===== config.mk =====
export PLATFORM = asap7
export DESIGN_NAME = rom_writer_flat
export DESIGN_NICKNAME = d
export VERILOG_FILES = /design/src/rtl/rom_writer_if.sv /design/src/rtl/rom_writer.sv /design/src/flat_wrapper.sv
export SDC_FILE = /design/constraint.sdc
export NUM_CORES = 1
export LEC_CHECK = 0
export ABC_AREA = 1
export BUFFER_PORTS_ARGS = -buffer_cell BUFx2_ASAP7_75t_R
export CAP_MARGIN = 20
export CORE_MARGIN = 3
export CORE_UTILIZATION = 52
export CORNER = BC
export DETAILED_ROUTE_END_ITERATION = 8
export GPL_TIMING_DRIVEN = 0
export PLACE_DENSITY = 0.78
export SETUP_SLACK_MARGIN = 30.0
export SYNTH_ARGS = -nofsm -noshare
export SYNTH_HDL_FRONTEND = slang
export SYNTH_SLANG_ARGS = --single-unit

===== constraint.sdc =====
# times in ps, capacitances in fF
create_clock -name clk -period 230 [get_ports clk]
set_input_delay 46 -clock clk [delete_from_list [all_inputs] [get_ports clk]]
set_output_delay 46 -clock clk [all_outputs]
set_load 1 [all_outputs]

===== src/rtl/rom_writer_if.sv =====
// rtl/rom_writer_if.sv - host request and PROM socket signals of the rom_writer programmer.
interface rom_writer_if #(
    parameter int DATA_WIDTH    = 8,
    parameter int ADDRESS_WIDTH = 9
);
    logic                     start;
    logic [ADDRESS_WIDTH-1:0] address_in;
    logic [DATA_WIDTH-1:0]    data_in;
    logic [DATA_WIDTH-1:0]    data_line_in;
    logic [3:0]               operation;
    logic [ADDRESS_WIDTH-1:0] address_line;
    logic [DATA_WIDTH-1:0]    program_line;
    logic                     busy;
    logic                     done;
    logic                     error;

    modport master (
        output start, address_in, data_in, data_line_in,
        input  operation, address_line, program_line, busy, done, error
    );

    modport slave (
        input  start, address_in, data_in, data_line_in,
        output operation, address_line, program_line, busy, done, error
    );
endinterface


===== src/rtl/rom_writer.sv =====
// rtl/rom_writer.sv - fusible PROM word programmer; ROM_WRITER_RETRY_EN enables re-pulsing a bit up to MAX_ATTEMPTS times.
module rom_writer #(
    parameter int DATA_WIDTH    = 8,
    parameter int ADDRESS_WIDTH = 9,
    parameter int PULSE_CYCLES  = 500,
    parameter int SETTLE_CYCLES = 4,
    parameter int MAX_ATTEMPTS  = 8
) (
    input  logic     clk,
    input  logic     reset_n,
    rom_writer_if.slave bus
);
    localparam int TMAX = (PULSE_CYCLES > SETTLE_CYCLES) ? PULSE_CYCLES : SETTLE_CYCLES;
    localparam int TW   = $clog2(TMAX + 1);
    localparam int IW   = (DATA_WIDTH > 1) ? $clog2(DATA_WIDTH) : 1;

    typedef enum logic [2:0] {
        IDLE, SETTLE, CHECK, SELECT, PULSE, RECOVER, DONE, FAIL
    } state_t;

    state_t                   state, next_state;
    logic [ADDRESS_WIDTH-1:0] addr_q;
    logic [DATA_WIDTH-1:0]    target_q;
    logic [DATA_WIDTH-1:0]    rb_q;
    logic [TW-1:0]            timer;
    logic                     error_q;
    logic [IW-1:0]            pulse_idx;
    logic [IW-1:0]            sel_idx;
    logic [DATA_WIDTH-1:0]    need;
    logic                     sel_fail;

`ifdef ROM_WRITER_RETRY_EN
    localparam int AW = $clog2(MAX_ATTEMPTS + 1);
    logic [AW-1:0] attempts;
    logic [AW-1:0] attempts_base;
    logic          pulse_valid;
`else
    logic [DATA_WIDTH-1:0] pulsed;
`endif

    // Lowest target bit still reading unblown in the last readback.
    always_comb begin
        need    = target_q & ~rb_q;
        sel_idx = '0;
        for (int k = DATA_WIDTH - 1; k >= 0; k--) begin
            if (need[k]) sel_idx = IW'(k);
        end
    end

`ifdef ROM_WRITER_RETRY_EN
    always_comb begin
        attempts_base = (pulse_valid && pulse_idx == sel_idx) ? attempts : '0;
        sel_fail      = (attempts_base == AW'(MAX_ATTEMPTS));
    end
`else
    always_comb begin
        sel_fail = pulsed[sel_idx];
    end
`endif

    always_comb begin
        next_state = state;
        case (state)
            IDLE:            if (bus.start) next_state = SETTLE;
            SETTLE, RECOVER: if (timer == '0) next_state = CHECK;
            CHECK: begin
                if (|(bus.data_line_in & ~target_q))  next_state = FAIL;
                else if (bus.data_line_in == target_q) next_state = DONE;
                else                                   next_state = SELECT;
            end
            SELECT:          next_state = sel_fail ? FAIL : PULSE;
            PULSE:           if (timer == '0) next_state = RECOVER;
            DONE, FAIL:      next_state = IDLE;
            default:         next_state = IDLE;
        endcase
    end

    always_ff @(posedge clk or negedge reset_n) begin
        if (!reset_n) begin
            state     <= IDLE;
            addr_q    <= '0;
            target_q  <= '0;
            rb_q      <= '0;
            timer     <= '0;
            error_q   <= 1'b0;
            pulse_idx <= '0;
`ifdef ROM_WRITER_RETRY_EN
            attempts    <= '0;
            pulse_valid <= 1'b0;
`else
            pulsed      <= '0;
`endif
        end else begin
            state <= next_state;
            if (state != next_state) begin
                case (next_state)
                    SETTLE, RECOVER: timer <= TW'(SETTLE_CYCLES - 1);
                    PULSE:           timer <= TW'(PULSE_CYCLES - 1);
                    default:         timer <= '0;
                endcase
            end else if (timer != '0) begin
                timer <= timer - 1'b1;
            end
            if (state == IDLE && bus.start) begin
                addr_q   <= bus.address_in;
                target_q <= bus.data_in;
                error_q  <= 1'b0;
`ifdef ROM_WRITER_RETRY_EN
                attempts    <= '0;
                pulse_valid <= 1'b0;
`else
                pulsed      <= '0;
`endif
            end
            if (state == CHECK) rb_q <= bus.data_line_in;
            if (state == SELECT && !sel_fail) begin
                pulse_idx <= sel_idx;
`ifdef ROM_WRITER_RETRY_EN
                attempts    <= attempts_base + 1'b1;
                pulse_valid <= 1'b1;
`else
                pulsed[sel_idx] <= 1'b1;
`endif
            end
            if (next_state == FAIL) error_q <= 1'b1;
        end
    end

    // Chip-facing lines decode straight from state so reset releases them instantly.
    always_comb begin
        bus.operation    = 4'b0000;
        bus.program_line = '0;
        case (state)
            SETTLE, CHECK, SELECT, RECOVER: bus.operation = 4'b1100;
            PULSE: begin
                bus.operation    = 4'b1111;
                bus.program_line = DATA_WIDTH'(1) << pulse_idx;
            end
            default: bus.operation = 4'b0000;
        endcase
    end

    assign bus.address_line = addr_q;
    assign bus.busy         = (state == SETTLE) || (state == CHECK) || (state == SELECT)
                           || (state == PULSE) || (state == RECOVER);
    assign bus.done         = (state == DONE);
    assign bus.error        = error_q;
endmodule


===== src/flat_wrapper.sv =====
// flat-port wrapper written by rule: the top's interface ports become plain ports
module rom_writer_flat 
#(
    parameter int DATA_WIDTH    = 8,
    parameter int ADDRESS_WIDTH = 9,
    parameter int PULSE_CYCLES  = 500,
    parameter int SETTLE_CYCLES = 4,
    parameter int MAX_ATTEMPTS  = 8
)
  (clk, reset_n, bus_start, bus_address_in, bus_data_in, bus_data_line_in, bus_operation, bus_address_line, bus_program_line, bus_busy, bus_done, bus_error);
  rom_writer_if #(.DATA_WIDTH(DATA_WIDTH), .ADDRESS_WIDTH(ADDRESS_WIDTH)) bus_i ();
  input  logic clk;
  input  logic reset_n;
  input wire logic [$bits(bus_i.start)-1:0] bus_start;
  input wire logic [$bits(bus_i.address_in)-1:0] bus_address_in;
  input wire logic [$bits(bus_i.data_in)-1:0] bus_data_in;
  input wire logic [$bits(bus_i.data_line_in)-1:0] bus_data_line_in;
  output wire logic [$bits(bus_i.operation)-1:0] bus_operation;
  output wire logic [$bits(bus_i.address_line)-1:0] bus_address_line;
  output wire logic [$bits(bus_i.program_line)-1:0] bus_program_line;
  output wire logic [$bits(bus_i.busy)-1:0] bus_busy;
  output wire logic [$bits(bus_i.done)-1:0] bus_done;
  output wire logic [$bits(bus_i.error)-1:0] bus_error;
  assign bus_i.start = bus_start;
  assign bus_i.address_in = bus_address_in;
  assign bus_i.data_in = bus_data_in;
  assign bus_i.data_line_in = bus_data_line_in;
  assign bus_operation = bus_i.operation;
  assign bus_address_line = bus_i.address_line;
  assign bus_program_line = bus_i.program_line;
  assign bus_busy = bus_i.busy;
  assign bus_done = bus_i.done;
  assign bus_error = bus_i.error;
  rom_writer #(.DATA_WIDTH(DATA_WIDTH), .ADDRESS_WIDTH(ADDRESS_WIDTH), .PULSE_CYCLES(PULSE_CYCLES), .SETTLE_CYCLES(SETTLE_CYCLES), .MAX_ATTEMPTS(MAX_ATTEMPTS)) u_core (.clk(clk), .reset_n(reset_n), .bus(bus_i));
endmodule

# Yosys cells after proc, flatten, opt, wreduce, memory -nomap -nowiden
# Index checks and enable logic that the tools add are counted.
# Widths: inputs -> output; s select.
dict set report totals {
  output_inout_bits 24
  reg_bits 49
  input_bits 28
}
dict set report op_classes {
  n_mux 28
  magnitude_cmp 2
  n_addsub 1
  n_reduce_logical 18
  n_eq_ne 13
  bitwise 5
  shift 1
}
# op count
set op_table {}
lappend op_table {{$mux 3} 13}
lappend op_table {{$mux 8} 3}
lappend op_table {{$eq 3x3->1 const B} 7}
lappend op_table {{$mux 9} 2}
lappend op_table {{$pmux 3 s6} 1}
lappend op_table {{$pmux 9 s2} 1}
lappend op_table {{$and 8x8->8} 2}
lappend op_table {{$not 8->8} 2}
lappend op_table {{$logic_not 9->1} 1}
lappend op_table {{$reduce_bool 9->1} 1}
lappend op_table {{$sub 9x1->9 const B} 1}
lappend op_table {{$eq 8x8->1} 1}
lappend op_table {{$or 8x8->8} 1}
lappend op_table {{$pmux 4 s2} 1}
lappend op_table {{$reduce_or 8->1} 1}
lappend op_table {{$shl 1x3->8 const A} 1}
lappend op_table {{$eq 3x1->1 const B} 2}
lappend op_table {{$eq 3x2->1 const B} 2}
lappend op_table {{$reduce_or 2->1} 3}
lappend op_table {{$logic_or 1x1->1} 4}
lappend op_table {{$lt 3x4->1 const B} 1}
lappend op_table {{$mux 1} 4}
lappend op_table {{$reduce_bool 2->1} 2}
lappend op_table {{$reduce_or 4->1} 1}
lappend op_table {{other kinds (8)} 10}

# Longest topological paths before layout
# Gate-level depths: netlist of the first run.
dict set report logic_depth {
  word_depth 18
  ltp_mapped 12
  mapped_depth_nobuf 12
}

# Worst setup path before layout of the first run
# OpenSTA, ideal clock, no wires.
dict set report synth_timing {
  kind {register to register}
  startpoint {reg u_core.timer[0]}
  endpoint {reg u_core.timer[1]}
  path_buffers 0
  arrival_time_ps 223.5
  path_slack_ps -8.6
  path_stages_with_launch 11
  required_ps 214.9
  cell_sequence {DFFASRHQNx1 AND4x1 NAND3x1 NOR3x1 NAND2x2 OAI21x1 NOR2x2 INVx2 OR2x2 INVx2 AOI21x1}
}
dict set report synth_via {
  elab_chain_len 7
}
# item line_no
set synth_lines {}
lappend synth_lines {{start: declaration} rom_writer.sv:25} ;# logic [TW-1:0] timer;
lappend synth_lines {{start signal: assignment} rom_writer.sv:97} ;# SETTLE, RECOVER: timer <= TW'(SETTLE_CYCLES - 1);
lappend synth_lines {{start signal: assignment} rom_writer.sv:98} ;# PULSE: timer <= TW'(PULSE_CYCLES - 1);
lappend synth_lines {{start signal: assignment} rom_writer.sv:102} ;# timer <= timer - 1'b1;
lappend synth_lines {{$logic_not 9->1} {rom_writer.sv:65, rom_writer.sv:72}}
lappend synth_lines {{$mux 3, on equally long branches} {rom_writer.sv:72, rom_writer.sv:65}}
lappend synth_lines {{$pmux 3 s6} rom_writer.sv:63} ;# case (state)
lappend synth_lines {{$eq 3x1->1 / $eq 3x3->1 (equally long branches)} rom_writer.sv:96} ;# case (next_state)
lappend synth_lines {{$reduce_or 2->1} rom_writer.sv:96}
lappend synth_lines {{$pmux 9 s2} rom_writer.sv:96}
lappend synth_lines {{$mux 9} rom_writer.sv:95} ;# if (state != next_state) begin
# Parallel ways exist; a longest one is shown, timed or not. The select of a mux whose other input is x is not followed.
# A chain may end at the register's enable or synchronous reset.

# Worst setup path after layout of the first run
dict set report layout_timing {
  startpoint {reg u_core.target_q[7]}
  endpoint {reg u_core.pulsed[2]}
}
dict set report layout_via {
  elab_chain_len 15
}
# item line_no
set layout_lines {}
lappend layout_lines {{start: declaration} rom_writer.sv:23} ;# logic [DATA_WIDTH-1:0] target_q;
lappend layout_lines {{start signal: assignment} rom_writer.sv:106} ;# target_q <= bus.data_in;
lappend layout_lines {{$and 8x8->8 (*)} rom_writer.sv:43} ;# need = target_q & ~rb_q;
lappend layout_lines {{$mux 3 (*) (8 in series)} rom_writer.sv:46} ;# if (need[k]) sel_idx = IW'(k);
lappend layout_lines {{$lt 3x4->1 (implied by the code) / $ge 3x1->1 (equally long branches)} rom_writer.sv:122} ;# pulsed[sel_idx] <= 1'b1;
lappend layout_lines {{$logic_and 1x1->1 (implied by the code)} rom_writer.sv:122}
lappend layout_lines {{$mux 1 (implied by the code)} rom_writer.sv:122}
lappend layout_lines {{$demux 1 s3} rom_writer.sv:122}
lappend layout_lines {{$or 8x8->8 (no source line)} --}
lappend layout_lines {{$mux 8 (*)} rom_writer.sv:116} ;# if (state == SELECT && !sel_fail) begin
lappend layout_lines {{end signal: assignment} rom_writer.sv:91} ;# pulsed <= '0;
lappend layout_lines {{end signal: assignment} rom_writer.sv:112} ;# pulsed <= '0;
lappend layout_lines {{end signal: indexed assignment} rom_writer.sv:122}
lappend layout_lines {{end: declaration} rom_writer.sv:38} ;# logic [DATA_WIDTH-1:0] pulsed;
# Mark *: on every way between the ends. The rest lies on a longest branch, timed or not. The select of a mux whose other input is x is not followed.

==> summary.txt, run 1 <==
Clock network
  – CTS sink cnt: 49
  – Worst skew pair latency: about 43 ps
  – Htree depth: 2
  – CTS tree: built
  – CTS clk-pin slew, worst paths: 34 ps
  – CTS Buf Count: 5
  – Longest Clk Path Bufs: 2
  – CTS Root Cell: BUFx2

Critical path
  – Crit path kind: flip-flop to flip-flop
  – Slowest CP cell: DFFASRHQNx1
  – CP required: approximately 260 ps
  – Top Family by Delay on Critical Path: compound AO/OA/AOI/OAI gates
  – Reg2Reg Depth: 12
  – CP Cell Sequence: BUFx3 -> NOR2x1 -> AOI21x1 -> OAI21x1 -> AOI21x1 -> BUFx3 -> NOR3x1 -> OAI21x1 -> AOI21x1 -> NOR3x2 -> INVx6 -> OAI22x1
  – Number of buffers and inverters on the critical path: 3
  – CP arrival: roughly 270 ps
  – Crit Path Max Fanout: 8
  – Crit start category: flip-flop
  – Crit Reg-Reg Startpoint: u_core.target_q[7]$_DFFE_PN0P_
  – Crit end category: flip-flop
  – Reg2Reg Setup Slack: -7 ps
  – Crit-path max cell delay: approximately 48 ps
  – Worst r2r dst: u_core.pulsed[2]$_DFF_PN0_
  – Top cell by count, worst path: AOI21x1

Logic synthesis
  – Sequential area share after synthesis: 0.436
  – Most numerous cell in the Yosys netlist: DFFASRHQNx1
  – Share of the synthesized area in the top cell type: 0.436
  – Synth top cells by count: 49 x DFFASRHQNx1, 40 x INVx1, 33 x AO21x1, 31 x AND3x1
  – FFs w/ async S/R, synth: 1.00
  – Yosys reg bits: 49
  – Post-Syn Area: 42.6 µm²
  – Compound-Gate Fraction of Synth Area: 0.215
  – Adder-Cell Fraction of Synth Area: 0
  – Primary FF master, synth: DFFASRHQNx1
  – Largest cells by area after synthesis: DFFASRHQNx1 44%, AO21x1 6.8%, AND3x1 6.4%
  – Syn avg cell area: 0.137 µm²
  – YS warnings: 1
  – Netlist cell types: 30
  – Cell taking the most area after synthesis: DFFASRHQNx1
  – Post-synthesis cell count: around 310
  – Largest family of logic cells by synthesized area: simple AND/OR/NAND/NOR gates
  – XOR/XNOR share of the synthesized area: 0.00376
  – Share of synthesized cell area in and, or, nand and nor gates: 0.273

Status
  – Failing checks: setup timing
  – Status: complete, but fails checks

Finish
  – Ratio of cells with drive above 1 in the final layout: 0.380
  – Multi-input gate area: between 20 and 25 µm²
  – Sequential Area: between 15 and 20 µm²
  – Diodes inserted: 0
  – Layout area overhead: 35.6%
  – Nets: approximately 500
  – Cell area after layout: approximately 58 µm²
  – Fillers: 396

Global route
  – Number of global-route vias before repair: approximately 3100
  – Largest net degree at the start of global routing: 50
  – Total grt overflow: 0
  – Total track usage: 0.0507
  – First-pass GRT wire length: ~1500 µm

Routing
  – Vias: approximately 3300
  – Total Wirelength: between 900 and 1000 µm
  – TritonRoute pass-1 iters: 4
  – DRT iter0 DRCs: 79
  – Drt via density: 6.11
  – Post-route DRC: 0
  – Routed length on M3: approximately 440 µm
  – Drt wl/cell: 1.80 µm
  – Routed Antenna Nets: 0
  – M2 WL: roughly 330 µm
  – M4 wire length: between 150 and 200 µm

Timing
  – Minimum clock period: between 200 and 250 ps
  – Worst-margin pin slew: roughly 180 ps
  – Final WS setup: -6.56 ps
  – Rel. slew slack: 0.447
  – Fin. Hold Viols: 0
  – Period utilization: 1.03
  – Final setup skew: around 4.8 ps
  – Max-slew violations: 0
  – RSZ-0062 raised after global routing: true
  – Worst hold margin: roughly 12 ps
  – Final Setup Violations: 20
  – Maximum clock rate: ~4200 MHz

Flow run
  – Max Cap Viol: 0

Min path
  – Hold Path End: u_core.target_q[3]$_DFFE_PN0P_
  – Hold crit path type: input pin to flip-flop
  – Hold Startpoint: bus_data_in[3]
  – Hold path cells: 2

Placed design
  – Worst slack, placed: -27.2 ps
  – PortBufs: 50
  – Final RePlAce weighted congestion: approximately 0.54
  – Dpl hpwl: 721 µm
  – Cell Area, Placed: roughly 50 µm²

Floorplanning
  – Starting Density: 0.547
  – Die area: about 230 µm²
  – FP Rows: 32
  – Ports: 52
  – Die H: about 15 µm
  – Die width: between 15 and 20 µm
  – Core ar.: 77.9 µm²

Power and ir drop
  – LEAKAGE: between 30 and 40 nW
  – Max rail drop VDD: roughly 11000 µV
  – Power Density: ~43000 nW/µm²
power breakdown:
| part | internal [mW] | switching, mW | total [mW] | leakage (nW) |
|---|---|---|---|---|
| Sequential | 0.512 | 0.116 | 0.628 | 5.43 |
| Clock | 0.0647 | 0.108 | 0.173 | 0.544 |
| Combinational | 0.829 | 0.840 | 1.67 | 25.3 |
worst reg2reg max path, stage by stage (launching register included):
cell and delay [ps]:
DFFASRHQNx1 48, BUFx3 17, NOR2x1 9, AOI21x1 10
OAI21x1 9, AOI21x1 17, BUFx3 19, NOR3x1 9
OAI21x1 11, AOI21x1 19, NOR3x2 25, INVx6 14
OAI22x1 13
how the worst max path moves through the flow:
stage | startpoint | endpoint | cells after the start
floorplan | u_core.target_q[6]$_DFFE_PN0P_ | u_core.pulsed[0]$_DFF_PN0_ | 12
global placement | u_core.target_q[0]$_DFFE_PN0P_ | u_core.pulsed[5]$_DFF_PN0_ | 12
detailed placement | u_core.target_q[0]$_DFFE_PN0P_ | u_core.pulsed[2]$_DFF_PN0_ | 12
CTS | u_core.rb_q[7]$_DFFE_PN0P_ | u_core.pulsed[2]$_DFF_PN0_ | 12
global route | u_core.rb_q[7]$_DFFE_PN0P_ | u_core.pulsed[2]$_DFF_PN0_ | 12
finish | u_core.target_q[7]$_DFFE_PN0P_ | u_core.pulsed[2]$_DFF_PN0_ | 12
layout make-up:
| cell class | count | share of cell area |
|---|---|---|
| Multi-Input combinational cell | 205 | 0.380 |
| Inverter | 47 | 0.0411 |
| Tie cell | 49 | 0.0371 |
| Tap cell | 64 | 0.0323 |
| Timing Repair Buffer | 102 | 0.153 |
| Clock inverter | 2 | 0.00252 |
| Buffer | 11 | 0.0220 |
| Sequential cell | 49 | 0.321 |
| Clock buffer | 6 | 0.0103 |
stage by stage:
step                TNS, ps  utilization  std cells  total power [mW]
floorplan              -109            -        360              1.68
global placement       -435        0.648        474              1.84
detailed placement     -453        0.648        474              1.86
CTS                   -52.6        0.726        523              2.39
global route           -302        0.742        535              2.56
finish                -79.9        0.742        535              2.47
layout by cell type, fill, tap and decap left out, types with 2 or more instances in the layout:
cell type | Yosys | routed
BUFx3 | 0 | 62
NOR2x2 | 4 | 5
NOR2x1 | 28 | 27
AOI21x1 | 12 | 12
NAND2x2 | 3 | 7
INVx2 | 5 | 10
INVx3 | 1 | 4
OAI22x1 | 7 | 7
DFFASRHQNx1 | 49 | 49
AND2x4 | 1 | 3
AOI22x1 | 3 | 3
AND3x1 | 31 | 30
AO21x1 | 33 | 32
OA21x2 | 6 | 6
OAI21x1 | 18 | 18
NOR3x1 | 3 | 3
BUFx6f | 0 | 11
NAND3x1 | 4 | 3
BUFx2 | 11 | 44
INVx1 | 40 | 33
NAND2x1 | 28 | 24
TIEHIx1 | 1 | 49
NOR3x2 | 1 | 2
AND2x2 | 11 | 9
OA22x2 | 4 | 4
layer usage:
layer  global-route usage  part of all wire
M7                      0                 0
M6                      0                 0
M5                 0.0124             0.029
M4                 0.0388              0.17
M3                 0.0946              0.46
M2                  0.103              0.35
state kept, by name (all words and copies together) (netlist names):
name and flops:
u_core.target_q 8, u_core.pulsed 8, u_core.bus.error 1, u_core.pulse_idx 3
u_core.bus.address_line 9, u_core.timer 9, u_core.state 3, u_core.rb_q 8
repair_timing:
action                                 CTS  global route
gates resized for setup                 51             5
endpoints found under the hold margin    0             0
gates cloned                             1             0
setup buffers                           40            12
pin swaps                               21            11
hold buffers                             0             0
setup endpoints to repair               47            43
logic make-up (layout without fill, tap and decap cells):
family	count (synthesis)	after routing
and+or+nand+nor	119	120
DFF	49	49
other	1	49
xor gates and xnor gates	1	1
AOI/OAI and AO/OA	84	84
buffers and inverters	58	168
Power figures use the tool's default switching activity.
==> inputs of run 2 (changes only) <==
--- a/config.mk
+++ b/config.mk
@@ -9,11 +9,12 @@
 export BUFFER_PORTS_ARGS = -buffer_cell BUFx2_ASAP7_75t_R
 export CAP_MARGIN = 20
 export CORE_MARGIN = 3
-export CORE_UTILIZATION = 52
+export CORE_UTILIZATION = 53
 export CORNER = BC
+export CTS_BUF_LIST = BUFx8_ASAP7_75t_R
 export DETAILED_ROUTE_END_ITERATION = 8
 export GPL_TIMING_DRIVEN = 0
-export PLACE_DENSITY = 0.78
+export PLACE_DENSITY = 0.8
 export SETUP_SLACK_MARGIN = 30.0
 export SYNTH_ARGS = -nofsm -noshare
 export SYNTH_HDL_FRONTEND = slang
==> run 2 against run 1 <==
Against the previous run: the flow still finishes with violations (setup timing); critical path depth decreased by 1; count of clock-buffer cells in the layout decreased by 1; combinational power about the same; sequential share of layout area decreased by 0.14 points; sequential cell count unchanged; cell count decreased by 0.37%; register-to-register slack about the same; maximum frequency decreased by 0.26%; largest power group unchanged.
==> summary.txt, run 2 (synthesis gave the netlist of run 1 again) <==
Clock network
  – CTS Hold Bufs: 0 (unchanged)
  – Htree depth: 2 (unchanged)
  – CTS Buf Count: 5 (unchanged)
  – Longest Clk Path Bufs: 2 (unchanged)
  – CTS clk-pin slew, worst paths: 15 ps (-18 ps)
  – CTS tree: built
  – CTS sink cnt: 49 (unchanged)
  – CTS Root Cell: BUFx8
  – Worst skew pair latency: 38 ps (-5 ps)

Placed design
  – Placed cells: 474 (unchanged)
  – PortBufs: 50 (unchanged)
  – Final RePlAce weighted congestion: 0.558 (+3.7%)
  – Dpl hpwl: 727 µm (+0.90%)
  – Worst slack, placed: -29.7 ps (-2.50 ps)

Finish
  – Most frequent cells in the layout: 57 x BUFx3, 49 x DFFASRHQNx1, 49 x TIEHIx1
  – Non-Filler Instances: 533 (-0.37%)
  – Fillers: 409 (+3.3%)
  – Ratio of cells with drive above 1 in the final layout: 0.375 (-0.00478)
  – Diodes inserted: 0 (unchanged)
  – Layout area overhead: 36.2%
  – Commonest non-fill, non-tap cell in the layout: BUFx3
  – Nets: 496 (-0.40%)

Min path
  – Hold path cells: 2 (unchanged)
  – Hold crit path type: input pin to flip-flop

Power and ir drop
  – Total power of the final layout: 2.50 mW (+1.4%)
  – LEAKAGE: 31.4 nW (+0.18%)
  – Max rail drop VDD: 10100 µV (-7.1%)
  – Power Density: 43200 nW/µm² (+0.95%)

Timing
  – Maximum clock rate: 4220 MHz (-0.26%)
  – Setup TNS after final layout: -71.9 ps (+7.95 ps)
  – Worst-margin pin slew: 171 ps (-5.75 ps)
  – Worst hold margin: 20.6 ps (+8.44 ps)
  – Final WS setup: -7.18 ps (-0.614 ps)
  – RSZ-0062 raised after global routing: true
  – Max-slew violations: 0 (unchanged)
  – Minimum clock period: 237 ps (+0.614 ps)
  – Final Setup Violations: 19 (-5.0%)
  – Period utilization: 1.03 (+0.00267)
  – Rel. slew slack: 0.465 (+0.0180)
  – Final setup skew: 2.86 ps (-1.97 ps)
  – Fin. Hold Viols: 0 (unchanged)

Routing
  – M2 WL: 344 µm (+3.3%)
  – Vias: 3317 (+1.5%)
  – Routed length on M3: 464 µm (+5.9%)
  – Drt wl/cell: 1.86 µm (+3.3%)
  – DRT iter0 DRCs: 65 (-18%)
  – TritonRoute pass-1 iters: 4 (unchanged)
  – Total Wirelength: 989 µm (+2.9%)
  – Drt via density: 6.22 (+1.9%)
  – M4 wire length: 154 µm (-3.8%)
  – Routed Antenna Nets: 0 (unchanged)
  – Post-route DRC: 0 (unchanged)

Global route
  – Largest net degree at the start of global routing: 50 (unchanged)
  – Total grt overflow: 0 (unchanged)
  – Number of global-route vias before repair: 3102 (-0.42%)
  – Total track usage: 0.0513 (+0.000647)
  – First-pass GRT wire length: 1530 µm (+1.2%)

Critical path
  – CP required: 254 ps (-4 ps)
  – Reg2Reg Depth: 11 (-1)
  – Worst r2r dst: u_core.pulsed[5]$_DFF_PN0_
  – CP endpoint: u_core.pulsed[5]$_DFF_PN0_
  – CP arrival: 261 ps (-4 ps)
  – Crit Reg-Reg Startpoint: u_core.target_q[5]$_DFFE_PN0P_
  – Setup crit start: u_core.target_q[5]$_DFFE_PN0P_
  – Crit path kind: flip-flop to flip-flop
  – Crit start category: flip-flop
  – Crit end category: flip-flop
  – Reg2Reg Setup Slack: -7 ps (about the same)
  – Crit Path Max Fanout: 8 (unchanged)

Floorplanning
  – Die area: 224 µm² (-1.1%)
  – Die H: 15.0 µm (-0.56%)
  – Starting Density: 0.554 (+0.00664)
  – FP Rows: 32 (unchanged)
  – Core ar.: 77.0 µm² (-1.2%)
  – Ports: 52 (unchanged)
  – Die width: 15.0 µm (-0.56%)

Status
  – Failing checks: setup timing
  – Status: complete, but fails checks

Flow run
  – Max Cap Viol: 0 (unchanged)
==> run 2: worst max-delay path: stages, from the launching register on <==
cell and delay [ps]:
DFFASRHQNx1 55, NOR2x2 14, AOI21x1 12, OAI21x1 9, AOI21x1 19, BUFx3 19
NOR3x1 9, OAI21x1 12, AOI21x1 20, NOR3x2 25, INVx6 13, OAI22x1 11
==> run 2: worst min-delay path by stage <==
stage / slack [ps] / from / to
finish: 21 / bus_data_in[3] / u_core.target_q[3]$_DFFE_PN0P_
global route: 20 / bus_data_in[3] / u_core.target_q[3]$_DFFE_PN0P_
CTS: 21 / bus_data_in[3] / u_core.target_q[3]$_DFFE_PN0P_
detailed placement: 41 / u_core.pulsed[6]$_DFF_PN0_ / u_core.pulsed[6]$_DFF_PN0_
global placement: 41 / u_core.pulse_idx[2]$_DFFE_PN0P_ / u_core.pulse_idx[2]$_DFFE_PN0P_
floorplan: 29 / reset_n / u_core.bus.address_line[0]$_DFFE_PN0P_
==> run 2: per-stage QoR <==
stage	instance area [µm²]	utilization
after floorplan	45.0	-
after global placement	50.5	0.656
after detailed placement	50.5	0.656
after CTS	56.2	0.730
after global routing	58.0	0.754
final	58.0	0.754
==> run 2: cell type report <==
type | instances | area, µm² | share of cell area
plain buffers | 11 | 1.20 | 0.0206
repair buffers | 100 | 8.86 | 0.153
clock buffers | 5 | 0.875 | 0.0151
multi-input cells | 205 | 22.0 | 0.378
clock inverters | 3 | 0.204 | 0.00352
inverters | 47 | 2.35 | 0.0405
flip-flops and latches | 49 | 18.6 | 0.320
tie cells | 49 | 2.14 | 0.0369
well taps | 64 | 1.87 | 0.0322
==> run 2: timing repair <==
| action | CTS | global route |
|---|---|---|
| gates cloned | 1 | 0 |
| setup endpoints to repair | 46 | 56 |
| gates resized for setup | 36 | 18 |
| setup buffers | 37 | 13 |
| pin swaps | 14 | 17 |
==> run 2: metal layers <==
metal / vias to the layer above / share of wire / track usage
M4: 20 / 0.16 / 0.0352
M1: 1282 / - / -
M7: - / 0 / 0
M5: 0 / 0.026 / 0.0116
M3: 192 / 0.47 / 0.0969
M6: 0 / 0 / 0
M2: 1823 / 0.35 / 0.107
==> run 2: power breakdown <==
group	switching (mW)	internal, mW	total (mW)
Sequential	0.124	0.514	0.638
Clock	0.112	0.105	0.217
Combinational	0.836	0.814	1.65
Total	1.07	1.43	2.50
==> inputs of run 3 (changes only) <==
--- a/config.mk
+++ b/config.mk
@@ -9,12 +9,12 @@
 export BUFFER_PORTS_ARGS = -buffer_cell BUFx2_ASAP7_75t_R
 export CAP_MARGIN = 20
 export CORE_MARGIN = 3
-export CORE_UTILIZATION = 53
+export CORE_UTILIZATION = 59
 export CORNER = BC
 export CTS_BUF_LIST = BUFx8_ASAP7_75t_R
 export DETAILED_ROUTE_END_ITERATION = 8
 export GPL_TIMING_DRIVEN = 0
-export PLACE_DENSITY = 0.8
+export PLACE_DENSITY = 0.84
 export SETUP_SLACK_MARGIN = 30.0
 export SYNTH_ARGS = -nofsm -noshare
 export SYNTH_HDL_FRONTEND = slang
==> constraint.sdc (replaced) <==
# times in ps, capacitances in fF
create_clock -name clk -period 250 [get_ports clk]
set_input_delay 50 -clock clk [delete_from_list [all_inputs] [get_ports clk]]
set_output_delay 50 -clock clk [all_outputs]
set_load 1 [all_outputs]
==> run 3 against run 2 <==
Against the previous run: the run now ends clean; sequential share of layout area shrank 0.080 points; sequential power shrank 8.5%; global-route usage grew 0.57 points; maximum frequency grew 0.51%; combinational power shrank 7%; clock skew is essentially flat; first-iteration DRC count grew 37%; worst setup slack gained 21 ps; largest cell class unchanged; power shrank 6.4%.
==> summary.txt, run 3 (synthesis gave the netlist of run 1 again) <==
Clock network
  – Htree depth: 2 (unchanged)
  – CTS sink cnt: 49 (unchanged)
  – Worst skew pair latency: 38 ps (about the same)
  – CTS Root Cell: BUFx8
  – CTS clk-pin slew, worst paths: 15 ps (about the same)
  – CTS tree: built
  – CTS Buf Count: 5 (unchanged)
  – Longest Clk Path Bufs: 2 (unchanged)

Routing
  – TritonRoute pass-1 iters: 4 (unchanged)
  – Drt via density: 6.33 (+1.7%)
  – Total Wirelength: 1020 µm (+3.3%)
  – Vias: 3356 (+1.2%)
  – Routed Antenna Nets: 0 (unchanged)
  – DRT iter0 DRCs: 89 (+37%)
  – Drt wl/cell: 1.93 µm (+3.9%)
  – Post-route DRC: 0 (unchanged)

Critical path
  – Reg2Reg Depth: 12 (+1)
  – Crit path kind: flip-flop to flip-flop
  – Number of buffers and inverters on the critical path: 3 (+1)
  – CP Cell Sequence: INVx2 -> NOR2x2 -> AOI21x1 -> OAI21x1 -> AOI21x1 -> BUFx6f -> NOR3x1 -> OAI21x1 -> AOI21x1 -> BUFx6f -> OR4x1 -> OAI21x1
  – CP required: 273 ps (+19 ps)
  – CP arrival: 259 ps (-2 ps)
  – Crit start category: flip-flop
  – CP Depth: 12 (+1)
  – Top Family by Delay on Critical Path: compound AO/OA/AOI/OAI gates
  – Slowest CP cell: DFFASRHQNx1
  – Crit Path Max Fanout: 3 (-5)
  – Crit-path max cell delay: 48 ps (-8 ps)
  – Crit end category: flip-flop

Global route
  – Largest net degree at the start of global routing: 50 (unchanged)
  – Total track usage: 0.0570 (+0.00570)
  – Number of global-route vias before repair: 3184 (+2.6%)
  – First-pass GRT wire length: 1570 µm (+3.1%)
  – Total grt overflow: 0 (unchanged)

Floorplanning
  – Ports: 52 (unchanged)
  – Die width: 14.5 µm (-3.1%)
  – Starting Density: 0.625 (+0.0710)
  – Die H: 14.5 µm (-3.1%)
  – Die area: 210 µm² (-6.2%)
  – FP Rows: 30 (-6.3%)
  – Core ar.: 68.2 µm² (-11%)

Placed design
  – Final RePlAce weighted congestion: 0.558 (about the same)
  – PortBufs: 50 (unchanged)
  – Cell Area, Placed: 50.1 µm² (-0.75%)
  – Placed cells: 470 (-0.84%)
  – Dpl hpwl: 707 µm (-2.9%)

Timing
  – Final Setup Violations: 0 (-19)
  – Worst hold margin: 24.0 ps (+3.47 ps)
  – Setup TNS after final layout: 0 ps (+71.9 ps)
  – Period utilization: 0.944 (-0.0873)
  – Final setup skew: 2.90 ps (+0.0354 ps)
  – Worst-margin pin slew: 160 ps (-10.8 ps)
  – Fin. Hold Viols: 0 (unchanged)
  – Max-slew violations: 0 (unchanged)
  – Rel. slew slack: 0.499 (+0.0337)
  – Minimum clock period: 236 ps (-1.20 ps)
  – Maximum clock rate: 4240 MHz (+0.51%)
  – RSZ-0062 raised after global routing: true

Finish
  – Most frequent cells in the layout: 58 x BUFx3, 49 x DFFASRHQNx1, 49 x TIEHIx1
  – Ratio of cells with drive above 1 in the final layout: 0.383 (+0.00771)
  – Cell area after layout: 58.2 µm² (+0.25%)
  – Commonest non-fill, non-tap cell in the layout: BUFx3
  – Fillers: 277 (-32%)
  – Nets: 497 (+0.20%)
  – Multi-input gate area: 22.5 µm² (+2.3%)
  – Layout area overhead: 36.5%
  – Sequential Area: 18.6 µm² (unchanged)
  – Non-Filler Instances: 530 (-0.56%)
  – Diodes inserted: 0 (unchanged)

Min path
  – Hold path cells: 2 (unchanged)
  – Hold crit path type: input pin to flip-flop

Power and ir drop
  – LEAKAGE: 31.6 nW (+0.81%)
  – Power Density: 40300 nW/µm² (-6.6%)
  – Max rail drop VDD: 8950 µV (-12%)

Flow run
  – Max Cap Viol: 0 (unchanged)

Status
  – Status: completed
[run 3: path summary, 6_finish.rpt]
check,end,slack [ps],startpoint
max,u_core.pulse_idx[2]$_DFFE_PN0P_,14,u_core.rb_q[5]$_DFFE_PN0P_
min in group asynchronous,u_core.pulsed[3]$_DFF_PN0_,39,reset_n
max reg2reg,u_core.pulse_idx[2]$_DFFE_PN0P_,14,u_core.rb_q[5]$_DFFE_PN0P_
max in group asynchronous,u_core.timer[5]$_DFFE_PN0P_,176,reset_n
min reg2reg,u_core.pulsed[6]$_DFF_PN0_,41,u_core.pulsed[6]$_DFF_PN0_
min,u_core.target_q[3]$_DFFE_PN0P_,24,bus_data_in[3]
[run 3: metal layers]
layer	wire length [µm]	vias to the layer above	part of all wire	global-route usage
M6	0	0	0	0
M5	38	0	0.037	0.0137
M4	171	26	0.17	0.0398
M7	0	-	0	0
M1	-	1284	-	-
M3	486	232	0.48	0.114
M2	326	1814	0.32	0.111
[run 3: layout make-up]
type | count | area share
clock buffers | 6 | 0.0180
well taps | 60 | 0.0301
multi-input cells | 205 | 0.386
tie cells | 49 | 0.0368
repair buffers | 101 | 0.148
flip-flops and latches | 49 | 0.319
plain buffers | 11 | 0.0188
inverters | 47 | 0.0401
clock inverters | 2 | 0.00276
[run 3: power breakdown]
part	internal (mW)	switching (mW)	leakage (nW)
sequential	0.473	0.111	5.43
clock	0.113	0.102	1.03
combinational	0.752	0.792	25.2
total	1.34	1.01	31.6
[run 3: stage by stage]
step                       util  power (mW)  worst slack, ps
final                     0.853        2.34             14.0
after global routing      0.853        2.42             5.28
after CTS                 0.837        2.27             17.8
after detailed placement  0.735        1.70            -9.11
after global placement    0.735        1.68            -6.11
after floorplan               -        1.53             12.3
[run 3: worst reg2reg max path: stages, from the launching register on]
cell         delay, ps
DFFASRHQNx1         48
INVx2               11
NOR2x2              11
AOI21x1             14
OAI21x1              9
AOI21x1             17
BUFx6f              19
NOR3x1              10
OAI21x1             12
AOI21x1             18
BUFx6f              20
OR4x1               26
OAI21x1              7
[run 3: repair_timing]
| item | CTS | global route |
|---|---|---|
| hold buffers | 0 | 0 |
| pin swaps | 27 | 13 |
| endpoints found under the setup margin | 34 | 34 |
| gates cloned | 1 | 0 |
| setup buffers | 45 | 6 |
| gates resized for setup | 39 | 9 |
